`src/rtl/trigger_arbiter_if.sv`:
```
// trigger_arbiter_if: bundles the requester handshake and the shared
// triggered-FSM status/control lines of trigger_arbiter.
//   master : drives req, fsm_active, fsm_done; observes the arbiter outputs
//   slave  : the arbiter itself
//   req        per-requester level request (held until ack or err)
//   fsm_active active status from the shared triggered FSM
//   fsm_done   done status from the shared triggered FSM
//   trigger    one-cycle start pulse to the shared FSM
//   grant      one-hot owner of the shared FSM, zero when idle
//   ack        one-hot one-cycle completion pulse
//   busy       arbiter not idle
//   err        one-cycle timeout-abort pulse
interface trigger_arbiter_if #(
    parameter int NREQ = 4
);
    logic [NREQ-1:0] req;
    logic            fsm_active;
    logic            fsm_done;
    logic            trigger;
    logic [NREQ-1:0] grant;
    logic [NREQ-1:0] ack;
    logic            busy;
    logic            err;

    modport master (
        output req, fsm_active, fsm_done,
        input  trigger, grant, ack, busy, err
    );

    modport slave (
        input  req, fsm_active, fsm_done,
        output trigger, grant, ack, busy, err
    );
endinterface

```
`src/rtl/trigger_arbiter.sv`:
```
// trigger_arbiter: round-robin arbiter that hands one shared triggered FSM to
// one of NREQ requesters at a time, fires its start pulse, waits for it to
// finish and acknowledges the owner.
//   clk    single clock, rising edge
//   reset  synchronous, active-high
//   bus    trigger_arbiter_if.slave (req/fsm_active/fsm_done in,
//          trigger/grant/ack/busy/err out); all outputs are registered.
// Optional feature: define TRIG_ARB_TIMEOUT_EN to abort a transaction with a
// one-cycle err pulse when fsm_done has not arrived within TIMEOUT cycles of
// the trigger; without it the arbiter waits indefinitely and err is tied 0.
module trigger_arbiter #(
    parameter int TIMEOUT = 16,
    parameter int NREQ    = 4
) (
    input logic              clk,
    input logic              reset,
    trigger_arbiter_if.slave bus
);
    localparam int IW = $clog2(NREQ);

    localparam logic [2:0] S_IDLE      = 3'd0;
    localparam logic [2:0] S_FIRE      = 3'd1;
    localparam logic [2:0] S_WAIT_ACT  = 3'd2;
    localparam logic [2:0] S_WAIT_DONE = 3'd3;
    localparam logic [2:0] S_RELEASE   = 3'd4;

    logic [2:0]      state;
    logic [IW-1:0]   ptr;
    logic [IW-1:0]   owner;
    logic [IW-1:0]   pick;
    logic            trigger_q;
    logic            busy_q;
    logic [NREQ-1:0] grant_q;
    logic [NREQ-1:0] ack_q;

    // Round-robin pick: lowest offset from ptr wins. Scanning offsets from
    // high to low lets the nearest one overwrite the result last. Index
    // arithmetic wraps naturally because NREQ is a power of two.
    function automatic logic [IW-1:0] rr_pick(input logic [NREQ-1:0] r,
                                              input logic [IW-1:0]   p);
        logic [IW-1:0] idx;
        rr_pick = p;
        for (int k = NREQ - 1; k >= 0; k--) begin
            idx = p + IW'(k);
            if (r[idx]) rr_pick = idx;
        end
    endfunction

    assign pick = rr_pick(bus.req, ptr);

`ifdef TRIG_ARB_TIMEOUT_EN
    // cnt equals the number of cycles since the FIRE cycle; the abort is
    // scheduled one cycle early so err lands exactly TIMEOUT cycles after FIRE.
    logic [7:0] cnt;
    logic       err_q;
    logic       expired;
    assign expired = (cnt + 8'd1) == 8'(TIMEOUT);
`endif

    always_ff @(posedge clk) begin
        if (reset) begin
            state     <= S_IDLE;
            ptr       <= '0;
            owner     <= '0;
            trigger_q <= 1'b0;
            grant_q   <= '0;
            ack_q     <= '0;
            busy_q    <= 1'b0;
`ifdef TRIG_ARB_TIMEOUT_EN
            cnt       <= '0;
            err_q     <= 1'b0;
`endif
        end else begin
            trigger_q <= 1'b0;
            ack_q     <= '0;
`ifdef TRIG_ARB_TIMEOUT_EN
            err_q     <= 1'b0;
`endif
            case (state)
                S_IDLE: begin
                    if (|bus.req) begin
                        state     <= S_FIRE;
                        owner     <= pick;
                        grant_q   <= NREQ'(1) << pick;
                        trigger_q <= 1'b1;
                        busy_q    <= 1'b1;
`ifdef TRIG_ARB_TIMEOUT_EN
                        cnt       <= '0;
`endif
                    end
                end
                // FSM status is not looked at here: the FSM has not seen
                // the trigger yet, so anything on the lines is stale.
                S_FIRE: begin
                    state <= S_WAIT_ACT;
`ifdef TRIG_ARB_TIMEOUT_EN
                    cnt   <= cnt + 8'd1;
`endif
                end
                // done wins over active and over the timeout, so a fast FSM
                // can skip WAIT_DONE entirely.
                S_WAIT_ACT, S_WAIT_DONE: begin
                    if (bus.fsm_done) begin
                        state <= S_RELEASE;
                        ack_q <= grant_q;
                    end
`ifdef TRIG_ARB_TIMEOUT_EN
                    else if (expired) begin
                        state   <= S_IDLE;
                        grant_q <= '0;
                        busy_q  <= 1'b0;
                        err_q   <= 1'b1;
                        ptr     <= owner + IW'(1);
                    end
`endif
                    else if (state == S_WAIT_ACT && bus.fsm_active) begin
                        state <= S_WAIT_DONE;
                    end
`ifdef TRIG_ARB_TIMEOUT_EN
                    cnt <= cnt + 8'd1;
`endif
                end
                // grant is held through this cycle alongside ack and dropped
                // on the way out, which also blocks a back-to-back grant.
                S_RELEASE: begin
                    state   <= S_IDLE;
                    grant_q <= '0;
                    busy_q  <= 1'b0;
                    ptr     <= owner + IW'(1);
                end
                default: begin
                    state   <= S_IDLE;
                    grant_q <= '0;
                    busy_q  <= 1'b0;
                end
            endcase
        end
    end

    assign bus.trigger = trigger_q;
    assign bus.grant   = grant_q;
    assign bus.ack     = ack_q;
    assign bus.busy    = busy_q;
`ifdef TRIG_ARB_TIMEOUT_EN
    assign bus.err     = err_q;
`else
    assign bus.err     = 1'b0;
`endif

endmodule
```
`src/flat_wrapper.sv`:
```
// flat-port wrapper written by rule: the top's interface ports become plain ports
module trigger_arbiter_flat 
#(
    parameter int TIMEOUT = 16,
    parameter int NREQ    = 4
)
  (clk, reset, bus_req, bus_fsm_active, bus_fsm_done, bus_trigger, bus_grant, bus_ack, bus_busy, bus_err);
  trigger_arbiter_if #(.NREQ(NREQ)) bus_i ();
  input logic clk;
  input logic reset;
  input wire logic [$bits(bus_i.req)-1:0] bus_req;
  input wire logic [$bits(bus_i.fsm_active)-1:0] bus_fsm_active;
  input wire logic [$bits(bus_i.fsm_done)-1:0] bus_fsm_done;
  output wire logic [$bits(bus_i.trigger)-1:0] bus_trigger;
  output wire logic [$bits(bus_i.grant)-1:0] bus_grant;
  output wire logic [$bits(bus_i.ack)-1:0] bus_ack;
  output wire logic [$bits(bus_i.busy)-1:0] bus_busy;
  output wire logic [$bits(bus_i.err)-1:0] bus_err;
  assign bus_i.req = bus_req;
  assign bus_i.fsm_active = bus_fsm_active;
  assign bus_i.fsm_done = bus_fsm_done;
  assign bus_trigger = bus_i.trigger;
  assign bus_grant = bus_i.grant;
  assign bus_ack = bus_i.ack;
  assign bus_busy = bus_i.busy;
  assign bus_err = bus_i.err;
  trigger_arbiter #(.TIMEOUT(TIMEOUT), .NREQ(NREQ)) u_core (.clk(clk), .reset(reset), .bus(bus_i));
endmodule
```
`config.mk`:
```
export PLATFORM = asap7
export DESIGN_NAME = trigger_arbiter_flat
export DESIGN_NICKNAME = d
export VERILOG_FILES = /design/src/rtl/trigger_arbiter_if.sv /design/src/rtl/trigger_arbiter.sv /design/src/flat_wrapper.sv
export SDC_FILE = /design/constraint.sdc
export NUM_CORES = 1
export LEC_CHECK = 0
export ABC_AREA = 1
export BUFFER_PORTS_ARGS = -buffer_cell BUFx2_ASAP7_75t_R
export CAP_MARGIN = 5
export CORE_MARGIN = 0.75
export CORE_UTILIZATION = 50
export CORNER = TC
export CTS_CLUSTER_DIAMETER = 40
export DETAILED_ROUTE_END_ITERATION = 10
export PLACE_DENSITY = 0.73
export SETUP_SLACK_MARGIN = 5.0
export SLEW_MARGIN = 20
export SYNTH_ARGS = -nofsm -noshare
export SYNTH_HDL_FRONTEND = slang
export SYNTH_SLANG_ARGS = --single-unit
```
`constraint.sdc`:
```
# times in ps, capacitances in fF
create_clock -name clk -period 260 [get_ports clk]
set_input_delay 26 -clock clk [delete_from_list [all_inputs] [get_ports clk]]
set_output_delay 26 -clock clk [all_outputs]
set_load 5 [all_outputs]
```
# Word-level counts from Yosys, hierarchy flattened
# Cells that the tools add are included.
# word_totals
register_bits,17
elab_cells,57
# op_classes
n_addsub,4
magnitude_cmp,4
n_eq_ne,6
n_shift,1
muxes,21
bitwise_logic,4
reduce_logical,10
# ops
op,count
< comparator 2 x 3 -> 1 bit (second input constant),4
2-to-1 mux 3 bit,3
one-hot mux 3 bit (3 select lines),1
binary-select mux 1 bit (select 2 bit),4
2-to-1 mux 2 bit,4
one-hot mux 4 bit (2 select lines),1
equality test 3 x 2 -> 1 bit (second input constant),2
2-to-1 mux 1 bit,6
AND reduction 2 bit,3
OR reduction 3 bit,2
adder 2 x 1 -> 2 bit (second input constant),2
adder 2 bit (second input constant),2
2-to-1 mux 4 bit,1
NOT 1 bit,4
OR reduction 2 bit,2
OR reduction 4 bit,1
left shift 1 x 2 -> 4 bit (first input constant),1
equality test 3 x 1 -> 1 bit (second input constant),1
equality test 3 bit (second input constant),1
zero test 3 bit,1
!= test 3 x 2 -> 1 bit (second input constant),1
!= test 2 x 1 -> 1 bit (second input constant),1
one-hot mux 1 bit (2 select lines),1
logical AND 1 bit,1

# Logic depth before layout (Yosys ltp)
# Gate-level depths: netlist of the first run.
# depth
ltp_word,10
ltp_mapped,10

# Worst setup path before layout of the first run
# No wires, ideal clock.
# synth_path
path_type,register -> register
start,reg u_core.ptr[0]
end,"reg u_core.grant_q[1], in the netlist u_core.bus.grant[1]"
setup_time_ps,21.4
arrival_ps,242.8
required_ps,238.6
path_slack_ps,-4.2
path_stages_with_launch,11
n_path_buf,1
period_less_slack_ps,264.2
cell_sequence,DFFHQNx1 -> BUFx6f -> XOR2x2 -> OAI21x1 -> NAND2x2 -> INVx2 -> AOI21x1 -> NAND2x1 -> AOI21x1 -> NAND2x1 -> AOI21x1
# synth_between
elab_chain_len,10
word_cells_on_any_way,18
classes_between,add/sub: 3; shift: 1; mux: 14
# synth_rtl
element,line_no,rtl
from (decl),trigger_arbiter.sv:28,logic [IW-1:0] ptr;
from (signal assigned),trigger_arbiter.sv:129,ptr <= owner + IW'(1);
adder 2 bit,trigger_arbiter.sv:44,idx = p + IW'(k);
binary-select mux 1 bit (select 2 bit),trigger_arbiter.sv:45,if (r[idx]) rr_pick = idx;
2-to-1 mux 1 bit (not written as such),trigger_arbiter.sv:45,
2-to-1 mux 2 bit (3 in a row),trigger_arbiter.sv:45,
2-to-1 mux 2 bit (*),trigger_arbiter.sv:45,
left shift 1 x 2 -> 4 bit (*),trigger_arbiter.sv:84,grant_q <= NREQ'(1) << pick;
2-to-1 mux 4 bit (*),trigger_arbiter.sv:81,if (|bus.req) begin
one-hot mux 4 bit (2 select lines) (*),trigger_arbiter.sv:79,case (state)
to (signal assigned),trigger_arbiter.sv:84,
to (decl),trigger_arbiter.sv:33,logic [NREQ-1:0] grant_q;
# Every way passes the cells marked *; elsewhere a longest branch is shown, timed or not. The select of a mux whose other input is x is not followed.
# A chain may end at the register's enable or synchronous reset.

# Worst setup path in the final report of the first run
# layout_path
start,reg u_core.ptr[0]
end,"reg u_core.grant_q[3], in the netlist u_core.bus.grant[3]"
# The elaborated chain is that of the path after synthesis.

==> results.sh, run 1 <==
export IMPL_r2r_slack_ps=-5
export IMPL_worstPathCellList="BUFx6f, XOR2x2, OAI21x1, NAND2x2, INVx2, AOI21x1, NAND2x1, AOI21x1, NAND2x1, AOI21x1"
export IMPL_synth_cell_area_sq_um=15.1
export IMPL_die_y_microns=6.99
export IMPL_h_tree_depth=1
export IMPL_endpoint="u_core.bus.grant[3]"
export IMPL_finClkSkew_ps=3.32
export IMPL_gp_congestion=0.488
export IMPL_path_clk_slew_ps=31
export IMPL_pwr_share_seq=0.409
export IMPL_drc=0
export IMPL_final_core_util=0.624
export IMPL_placed_area_sq_um=17.8
export IMPL_reg2regPathDepth=10
export IMPL_fmax_ghz=3.77
export IMPL_rsz0062_at_grt="yes"
export IMPL_avgSynthCellArea_sq_um=0.115
export IMPL_cp_arrival_ps=297
export IMPL_root_buffer="BUFx2"
export IMPL_clk_latency_ps=45
export IMPL_slowest_delay_ps=62
export IMPL_drive_gt1_frac=0.306
export IMPL_postSynthCellCount=131
export IMPL_die_w_microns=6.99
export IMPL_start_util=0.511
export IMPL_cp_required_ps=292
export IMPL_fin_crit_ps=265
export IMPL_power_density_mw_per_mm2=13100
export IMPL_slew_headroom=0.824
export IMPL_grt_pass1_wl_microns=395
export IMPL_area_growth_pct=22.0
export IMPL_synth_seq_cells=17
export IMPL_setup_ws_ps=-4.99
export IMPL_drt_total_wl_microns=218
export IMPL_min_period_over_period=1.02
export IMPL_via_count=1010
export IMPL_combPwrFrac=0.373
export IMPL_setup_viol=4
export IMPL_hold_violations=0
export IMPL_rows=20
export IMPL_synth_top_cell_by_area="DFFHQNx1"
export IMPL_path_class="reg -> reg"
export IMPL_grt_overflow=0
export IMPL_rr_endpoint="u_core.bus.grant[3]"
export IMPL_layout_common_cells="INVx1 (22), NAND2x1 (21), BUFx2 (20), DFFHQNx1 (17), NOR2x1 (12)"
export IMPL_hpwl_microns=189
export IMPL_grt_start_max_net_pins=11
export IMPL_mostFrequentLayoutCell="INVx1"
export IMPL_diodes=0
export IMPL_synth_nets=139
export IMPL_clockPowerShare=0.218
export IMPL_yosys_warnings=1
export IMPL_tightest_slew_ps=56.5
export IMPL_cp_end_kind="flop"
export IMPL_holdBufCountCts=0
export IMPL_final_area_sq_um=18.4
export IMPL_yosysTopAreaCellShare=0.329
export IMPL_crit_slowest_cell="DFFHQNx1"
export IMPL_drv_slew=0
export IMPL_clockBufferDepth=2
export IMPL_drtIter0Drc=8
export IMPL_critical_path_startpoint="u_core.ptr[0]"
export IMPL_crit_fanout=5
export IMPL_p_leak_nw=15.8
export IMPL_first_pass_iters=3
export IMPL_grt_use_total=0.0606
export IMPL_violations="setup timing"
export IMPL_drv_cap=0
export IMPL_r2r_start="u_core.ptr[0]"
export IMPL_tritoncts="built"
export IMPL_nets=166
export IMPL_synth_distinct_cells=24
export IMPL_cp_start_kind="flop"
export IMPL_clock_sinks=17
export IMPL_peakVddDrop_v=0.00800
export IMPL_ant_nets=0
export IMPL_sw_frac_of_total=0.353
export IMPL_numCtsBuffers=3
export IMPL_ios=19
export IMPL_hold_class="in -> reg"
export IMPL_grt_pass1_vias=1044
export IMPL_dieArea_sq_um=48.8
export IMPL_ys_seq_area_frac=0.329
export IMPL_viasPerCell=5.13
export IMPL_wl_per_cell_microns=1.11
export IMPL_intPower_mw=0.156
export IMPL_core_area_sq_um=29.5
export IMPL_crit_path_frequent_cell="AOI21x1"
export IMPL_netSwitchingPower_mw=0.0851
export IMPL_status="finished with violations"
export IMPL_yosys_top_cells_area="DFFHQNx1 (33%), NAND2x1 (12%), AOI21x1 (8.5%), NOR2x1 (7.0%), INVx1 (6.7%)"
export IMPL_io_buffers=17
==> through the flow <==
| step | worst slack, ps | power [mW] | setup TNS, ps | hold WS (ps) | cells |
|---|---|---|---|---|---|
| finish | -4.99 | 0.241 | -10.3 | 2.66 | 197 |
| CTS | -4.42 | 0.241 | -7.21 | 3.36 | 196 |
| detailed placement | -7.76 | 0.191 | -18.3 | 54.0 | 191 |
| global route | -17.4 | 0.250 | -56.5 | 3.07 | 197 |
| floorplan | -3.08 | 0.177 | -6.93 | 41.1 | 131 |
| global placement | -3.37 | 0.191 | -6.34 | 53.1 | 191 |
==> sequential cells by signal (all words and copies together), names as in the netlist <==
signal,count
u_core.bus.ack,4
u_core.bus.grant,4
u_core.state,3
u_core.owner,2
u_core.ptr,2
u_core.bus.busy,1
u_core.bus.trigger,1
==> worst max-delay path: cells and delay by family (launching register included) <==
family | cells | cell delay [ps]
DFF | 1 | 62
and+or+nand+nor | 3 | 48
buffers and inverters | 2 | 35
AOI/OAI and AO/OA | 4 | 67
xor gates and xnor gates | 1 | 38
==> cells in the mapped netlist (all sizes together) <==
library cell and instances:
AND2 9, AND3 6, AND4 1, AO21 5
AOI21 11, AOI211 1, AOI221 1, BUF 4
DFFHQN 17, INV 24, NAND2 22, NOR2 12
OA21 1, OA211 2, OAI21 8, OAI22 1
OR3 2, TIELO 1, XNOR2 2, XOR2 1
==> routing by layer <==
| metal | wire, microns | track usage |
|---|---|---|
| M2 | 89 | 0.124 |
| M3 | 110 | 0.132 |
| M4 | 13 | 0.0263 |
| M5 | 4 | 0.0114 |
| M6 | 0 | 0 |
| M7 | 0 | 0 |
==> area by class of cell <==
| type | count | area (sq um) |
|---|---|---|
| Fill cell | 164 | 11.1 |
| Multi-Input combinational cell | 85 | 8.62 |
| Sequential cell | 17 | 4.96 |
| Timing Repair Buffer | 26 | 2.08 |
| Tap cell | 40 | 1.17 |
| Inverter | 24 | 1.08 |
| Clock buffer | 4 | 0.423 |
| Tie cell | 1 | 0.0437 |
==> power by group through the flow <==
stage	clock [mW]	sequential [mW]	combinational [mW]
final	0.0524	0.0985	0.0897
after global routing	0.0554	0.0991	0.0950
after CTS	0.0528	0.0985	0.0902
after detailed placement	0	0.102	0.0894
after global placement	0	0.102	0.0893
after floorplan	0	0.101	0.0760
==> logic make-up (layout without fill, tap and decap cells) <==
group | after synthesis | after routing | synth area share
xor gates and xnor gates | 3 | 3 | 0.0319
AOI/OAI and AO/OA | 30 | 30 | 0.233
DFF | 17 | 17 | 0.329
other | 1 | 1 | 0.00290
and+or+nand+nor | 52 | 52 | 0.307
buffers and inverters | 28 | 54 | 0.0958
==> worst min-delay path by stage <==
| stage | cells after the start | end | startpoint |
|---|---|---|---|
| after floorplan | 2 | u_core.state[1] | bus_fsm_done |
| after global routing | 2 | u_core.bus.grant[2] | reset |
| after detailed placement | 1 | u_core.bus.busy | u_core.bus.busy |
| after CTS | 2 | u_core.bus.grant[2] | reset |
| final | 2 | u_core.bus.grant[2] | reset |
| after global placement | 1 | u_core.bus.busy | u_core.bus.busy |
==> repair_timing <==
item	in CTS	in global routing
endpoints found under the setup margin	4	5
gates cloned	0	1
pin swaps	1	12
resized for setup	1	1
setup buffers	1	0
Power figures use the tool's default switching activity.
==> run 2, diff against run 1 <==
--- a/config.mk
+++ b/config.mk
@@ -9,11 +9,12 @@
 export BUFFER_PORTS_ARGS = -buffer_cell BUFx2_ASAP7_75t_R
 export CAP_MARGIN = 5
 export CORE_MARGIN = 0.75
-export CORE_UTILIZATION = 50
+export CORE_UTILIZATION = 24
 export CORNER = TC
 export CTS_CLUSTER_DIAMETER = 40
+export CTS_CLUSTER_SIZE = 40
 export DETAILED_ROUTE_END_ITERATION = 10
-export PLACE_DENSITY = 0.73
+export PLACE_DENSITY = 0.41
 export SETUP_SLACK_MARGIN = 5.0
 export SLEW_MARGIN = 20
 export SYNTH_ARGS = -nofsm -noshare
==> run 2 against run 1 <==
Compared with the run above:
- the flow still finishes with violations (setup timing)
- hold slack worse by 0.13 ps
- count of clock-buffer cells in the layout stayed put
- combinational power increased by 13%
- die area grew 82%
- sequential share of layout area down 1.9 points
- sequential power decreased by 1%
- utilization is 30 points lower
- total power up 4.4%
- worst setup slack improved by 0.16 ps
- via count is 4.6% higher
- first-iteration DRC count up 75%
- global-route usage fell by 2.1 points
- critical path type unchanged
- highest routed layer unchanged
==> results.sh, run 2 (synthesized netlist as in run 1, its figures left out) <==
export IMPL_violations="setup timing"
export IMPL_die_y_microns=9.42
export IMPL_drtIter0Drc=14
export IMPL_cp_arrival_ps=297
export IMPL_area_growth_pct=31.1
export IMPL_io_buffers=17
export IMPL_diodes=0
export IMPL_rows=29
export IMPL_power_density_mw_per_mm2=12700
export IMPL_hold_violations=0
export IMPL_root_buffer="BUFx2"
export IMPL_hold_class="in -> reg"
export IMPL_tritoncts="built"
export IMPL_start_util=0.244
export IMPL_ant_nets=0
export IMPL_placed_area_sq_um=19.1
export IMPL_finClkSkew_ps=4.04
export IMPL_numCtsBuffers=3
export IMPL_drv_slew=0
export IMPL_mostFrequentLayoutCell="INVx1"
export IMPL_h_tree_depth=1
export IMPL_layout_common_cells="INVx1 (22), NAND2x1 (21), BUFx2 (20), DFFHQNx1 (17), BUFx3 (15)"
export IMPL_ios=19
export IMPL_final_area_sq_um=19.7
export IMPL_grt_pass1_vias=1077
export IMPL_viasPerCell=4.74
export IMPL_path_clk_slew_ps=32
export IMPL_grt_pass1_wl_microns=440
export IMPL_die_w_microns=9.42
export IMPL_hpwl_microns=223
export IMPL_cp_end_kind="flop"
export IMPL_via_count=1056
export IMPL_stdcell_count=223
export IMPL_setup_viol=4
export IMPL_peakVddDrop_v=0.00191
export IMPL_clock_sinks=17
export IMPL_drc=0
export IMPL_path_class="reg -> reg"
export IMPL_dp_cells=218
export IMPL_drt_total_wl_microns=259
export IMPL_drv_cap=0
export IMPL_grt_use_total=0.0394
export IMPL_cp_start_kind="flop"
export IMPL_p_leak_nw=17.1
export IMPL_status="finished with violations"
export IMPL_clockBufferDepth=2
export IMPL_n_fill_cell=311
export IMPL_clk_latency_ps=45
export IMPL_setup_ws_ps=-4.84
export IMPL_nets=174
export IMPL_wl_per_cell_microns=1.16
export IMPL_holdBufCountCts=0
export IMPL_first_pass_iters=2
export IMPL_gp_congestion=0.490
export IMPL_crit_fanout=10
export IMPL_grt_start_max_net_pins=11
export IMPL_tightest_slew_ps=53.1
export IMPL_drive_gt1_frac=0.358
export IMPL_grt_overflow=0
export IMPL_dieArea_sq_um=88.8
export IMPL_core_area_sq_um=61.7
export IMPL_slew_headroom=0.834
export IMPL_min_period_over_period=1.02
export IMPL_fin_crit_ps=265
export IMPL_rsz0062_at_grt="yes"
export IMPL_fmax_ghz=3.78
export IMPL_cp_required_ps=292
run 2: area by class of cell:
class                           count  area (sq um)  area share
Clock buffer                        4         0.423      0.0214
Inverter                           24          1.08      0.0547
Multi-Input combinational cell     85          8.70       0.441
Sequential cell                    17          4.96       0.251
Tap cell                           58          1.69      0.0857
Tie cell                            1        0.0437     0.00222
Timing Repair Buffer               34          2.84       0.144
run 2: path summary, 6_finish.rpt:
kind	from	endpoint	slack, ps	depth (start not counted)
setup / recovery	u_core.ptr[0]	u_core.bus.grant[1]	-5	10
setup reg to reg	u_core.ptr[0]	u_core.bus.grant[1]	-5	10
hold reg to reg	u_core.bus.busy	u_core.bus.busy	53	1
hold / removal	reset	u_core.bus.busy	3	2
run 2: repair_timing:
item                       4_1_cts  5_1_grt
gates resized for setup          2        2
setup endpoints to repair        5        6
setup buffers                    1        0
pin swaps                        3        3
run 2: worst max-delay path, stage by stage, from the launching register on:
cell and delay [ps]:
DFFHQNx1 58, BUFx6f 27, XOR2x2 44, OAI21x1 21, NAND2x2 16, INVx2 8, AOI21x1 17, NAND2x1 15
AOI21x1 18, NAND2x1 13, AOI21x1 13
run 2: power breakdown:
group          internal, mW  switching, mW
logic                0.0426         0.0578
registers            0.0917        0.00554
clock network        0.0280         0.0254
total                 0.162         0.0888
run 2: layer usage:
layer	up-vias	routed length (microns)	GRT usage	share of wire
M7	-	0	0	0
M5	0	10	0.0180	0.039
M6	0	0	0	0
M1	476	-	-	-
M3	27	125	0.0789	0.48
M2	539	116	0.0834	0.45
M4	14	6	0.0107	0.023
run 2: metrics by stage:
stage / setup TNS [ps] / setup slack (ps) / hold slack (ps) / power, mW / utilization
after floorplan: -6.93 / -3.08 / 41.1 / 0.177 / -
after global placement: -10.6 / -5.42 / 53.6 / 0.200 / 0.310
after detailed placement: -11.1 / -4.91 / 53.6 / 0.200 / 0.310
after CTS: -20.7 / -6.50 / 1.80 / 0.252 / 0.319
after global routing: -70.8 / -18.5 / 1.31 / 0.261 / 0.320
final: -11.5 / -4.84 / 2.53 / 0.251 / 0.320
==> run 3, diff against run 2 <==
--- a/config.mk
+++ b/config.mk
@@ -5,7 +5,6 @@
 export SDC_FILE = /design/constraint.sdc
 export NUM_CORES = 1
 export LEC_CHECK = 0
-export ABC_AREA = 1
 export BUFFER_PORTS_ARGS = -buffer_cell BUFx2_ASAP7_75t_R
 export CAP_MARGIN = 5
 export CORE_MARGIN = 0.75
==> run 3 against run 2 <==
Compared with the run above:
- area after synthesis is 20% lower
- the run now ends clean
- clock skew down 0.71 ps
- sequential power decreased by 3.7%
- via count is 19% lower
- sequential cell count unchanged
==> results.sh, run 3 <==
export IMPL_status="completed"
export IMPL_clockBufferDepth=2
export IMPL_viasPerCell=5.14
export IMPL_hold_violations=0
export IMPL_rsz0062_at_grt="no"
export IMPL_root_buffer="BUFx2"
export IMPL_cp_start_kind="flop"
export IMPL_avgSynthCellArea_sq_um=0.128
export IMPL_setup_tns_ps=0
export IMPL_wl_per_cell_microns=1.26
export IMPL_intPower_mw=0.127
export IMPL_crit_fanout=6
export IMPL_grt_overflow=0
export IMPL_grt_use_total=0.0365
export IMPL_layout_common_cells="BUFx2 (22), INVx1 (21), DFFHQNx1 (17), NOR2x1 (8), NAND2x1 (7)"
export IMPL_synthArstFlopShare=0
export IMPL_ys_seq_area_frac=0.409
export IMPL_dieArea_sq_um=74.0
export IMPL_path_class="reg -> reg"
export IMPL_yosysTopAreaCellShare=0.409
export IMPL_clockPowerShare=0.211
export IMPL_area_growth_pct=23.3
export IMPL_grt_pass1_wl_microns=348
export IMPL_fin_crit_ps=222
export IMPL_peakVddDrop_v=0.00159
export IMPL_drv_slew=0
export IMPL_grt_start_max_net_pins=12
export IMPL_drtIter0Drc=22
export IMPL_fmax_ghz=4.50
export IMPL_tritoncts="built"
export IMPL_synth_top_cell_by_area="DFFHQNx1"
export IMPL_core_area_sq_um=49.7
export IMPL_io_buffers=17
export IMPL_numCtsBuffers=3
export IMPL_cts_setup_buffers=0
export IMPL_cp_arrival_ps=266
export IMPL_drc=0
export IMPL_cp_required_ps=304
export IMPL_combPwrFrac=0.281
export IMPL_slew_headroom=0.795
export IMPL_synth_cell_area_sq_um=12.1
export IMPL_drive_gt1_frac=0.395
export IMPL_diodes=0
export IMPL_setup_viol=0
export IMPL_post_synth_top_count_cell="INVx1"
export IMPL_drv_cap=0
export IMPL_mostFrequentLayoutCell="BUFx2"
export IMPL_clk_latency_ps=44
export IMPL_via_count=853
export IMPL_finClkSkew_ps=3.33
export IMPL_pwr_share_seq=0.509
export IMPL_die_y_microns=8.61
export IMPL_first_pass_iters=2
export IMPL_crit_slowest_cell="DFFHQNx1"
export IMPL_synth_seq_cells=17
export IMPL_yosys_warnings=1
export IMPL_synth_distinct_cells=27
export IMPL_gp_congestion=0.494
export IMPL_slowest_delay_ps=75
export IMPL_hold_class="in -> reg"
export IMPL_hold_slack_ps=11.9
export IMPL_yosys_top_cells_area="DFFHQNx1 (41%), INVx1 (7.6%), NOR2x1 (5.8%), OA211x2 (5.8%), NAND2x1 (5.1%)"
export IMPL_clock_sinks=17
export IMPL_die_w_microns=8.61
export IMPL_n_fill_cell=258
export IMPL_ant_nets=0
export IMPL_power_density_mw_per_mm2=12300
export IMPL_path_clk_slew_ps=29
export IMPL_ys_flop_type="DFFHQNx1"
export IMPL_grt_pass1_vias=786
export IMPL_synth_common_cells="INVx1 (21), DFFHQNx1 (17), NOR2x1 (8)"
export IMPL_netSwitchingPower_mw=0.0567
export IMPL_sw_frac_of_total=0.308
export IMPL_synth_nets=103
export IMPL_hpwl_microns=167
export IMPL_cp_end_kind="flop"
export IMPL_h_tree_depth=1
export IMPL_drt_total_wl_microns=209
export IMPL_rows=26
export IMPL_p_leak_nw=11.3
export IMPL_ios=19
export IMPL_start_util=0.244
export IMPL_tightest_slew_ps=65.5
export IMPL_nets=123
export IMPL_min_period_over_period=0.855
export IMPL_worstPathCellList="INVx1, AO22x1, AO222x2, AO33x2"
export IMPL_postSynthCellCount=95
==> run 3: cell count changes after synthesis, sizes merged, moves of 5 or more <==
cell   before  now
OAI21       8    0
AOI21      11    1
NAND2      22    7
AND2        9    4
==> run 3: power groups by stage <==
stage          clock, mW  sequential [mW]  combinational, mW
2_1_floorplan          0           0.0964             0.0429
3_3_place_gp           0           0.0971             0.0519
3_5_place_dp           0           0.0971             0.0516
4_1_cts           0.0399           0.0937             0.0521
5_1_grt           0.0421           0.0943             0.0545
6_report          0.0388           0.0937             0.0517
==> run 3: worst paths after layout <==
check / start / endpoint / slack (ps) / depth (start not counted)
max: u_core.ptr[1] / u_core.bus.grant[0] / 38 / 4
min: reset / u_core.bus.busy / 12 / 3
max reg2reg: u_core.ptr[1] / u_core.bus.grant[0] / 38 / 4
min reg2reg: u_core.bus.grant[3] / u_core.bus.ack[3] / 53 / 1
==> run 3: layout make-up <==
cell class	instances	area [sq um]	area share
multi-input combinational	53	5.90	0.395
sequential	17	4.96	0.332
inverter	21	0.919	0.0615
tap	52	1.52	0.101
clock buffer	4	0.292	0.0195
tie	1	0.0437	0.00293
timing repair buffer	18	1.31	0.0878
==> run 3: layer usage <==
metal / GRT usage / wire length [microns] / vias up
M1: - / - / 365
M2: 0.0857 / 95 / 451
M3: 0.0635 / 95 / 29
M4: 0.0121 / 13 / 8
M5: 0.0167 / 4 / 0
M6: 0 / 0 / 0
M7: 0 / 0 / -
==> run 3: timing repair <==
item,CTS,global route
hold buffers,1,0
endpoints found under the hold margin,1,0
resized for setup,0,0
==> run 3: critical path, delay by kind of cell, from the launching register on <==
kind | cells | cell delay (ps)
AOI/OAI and AO/OA | 3 | 114
DFF | 1 | 75
buffers and inverters | 1 | 32
==> run 3: cell families (layout without fill, tap and decap cells) <==
group	Yosys count	after routing	share of synthesized area
and+or+nand+nor	24	24	0.179
DFF	17	17	0.409
other	1	1	0.00361
AOI/OAI and AO/OA	28	28	0.295
buffers and inverters	24	43	0.0999
xor gates and xnor gates	1	1	0.0132
==> run 3: per-stage QoR <==
step	setup WS [ps]	cell area, sq um	util	power (mW)	cells
finish	37.7	14.9	0.301	0.184	166
global route	31.9	14.9	0.301	0.191	166
CTS	38.5	14.9	0.301	0.186	166
detailed placement	40.6	14.6	0.294	0.149	161
global placement	41.9	14.6	0.294	0.149	161
floorplan	49.8	12.1	-	0.139	95
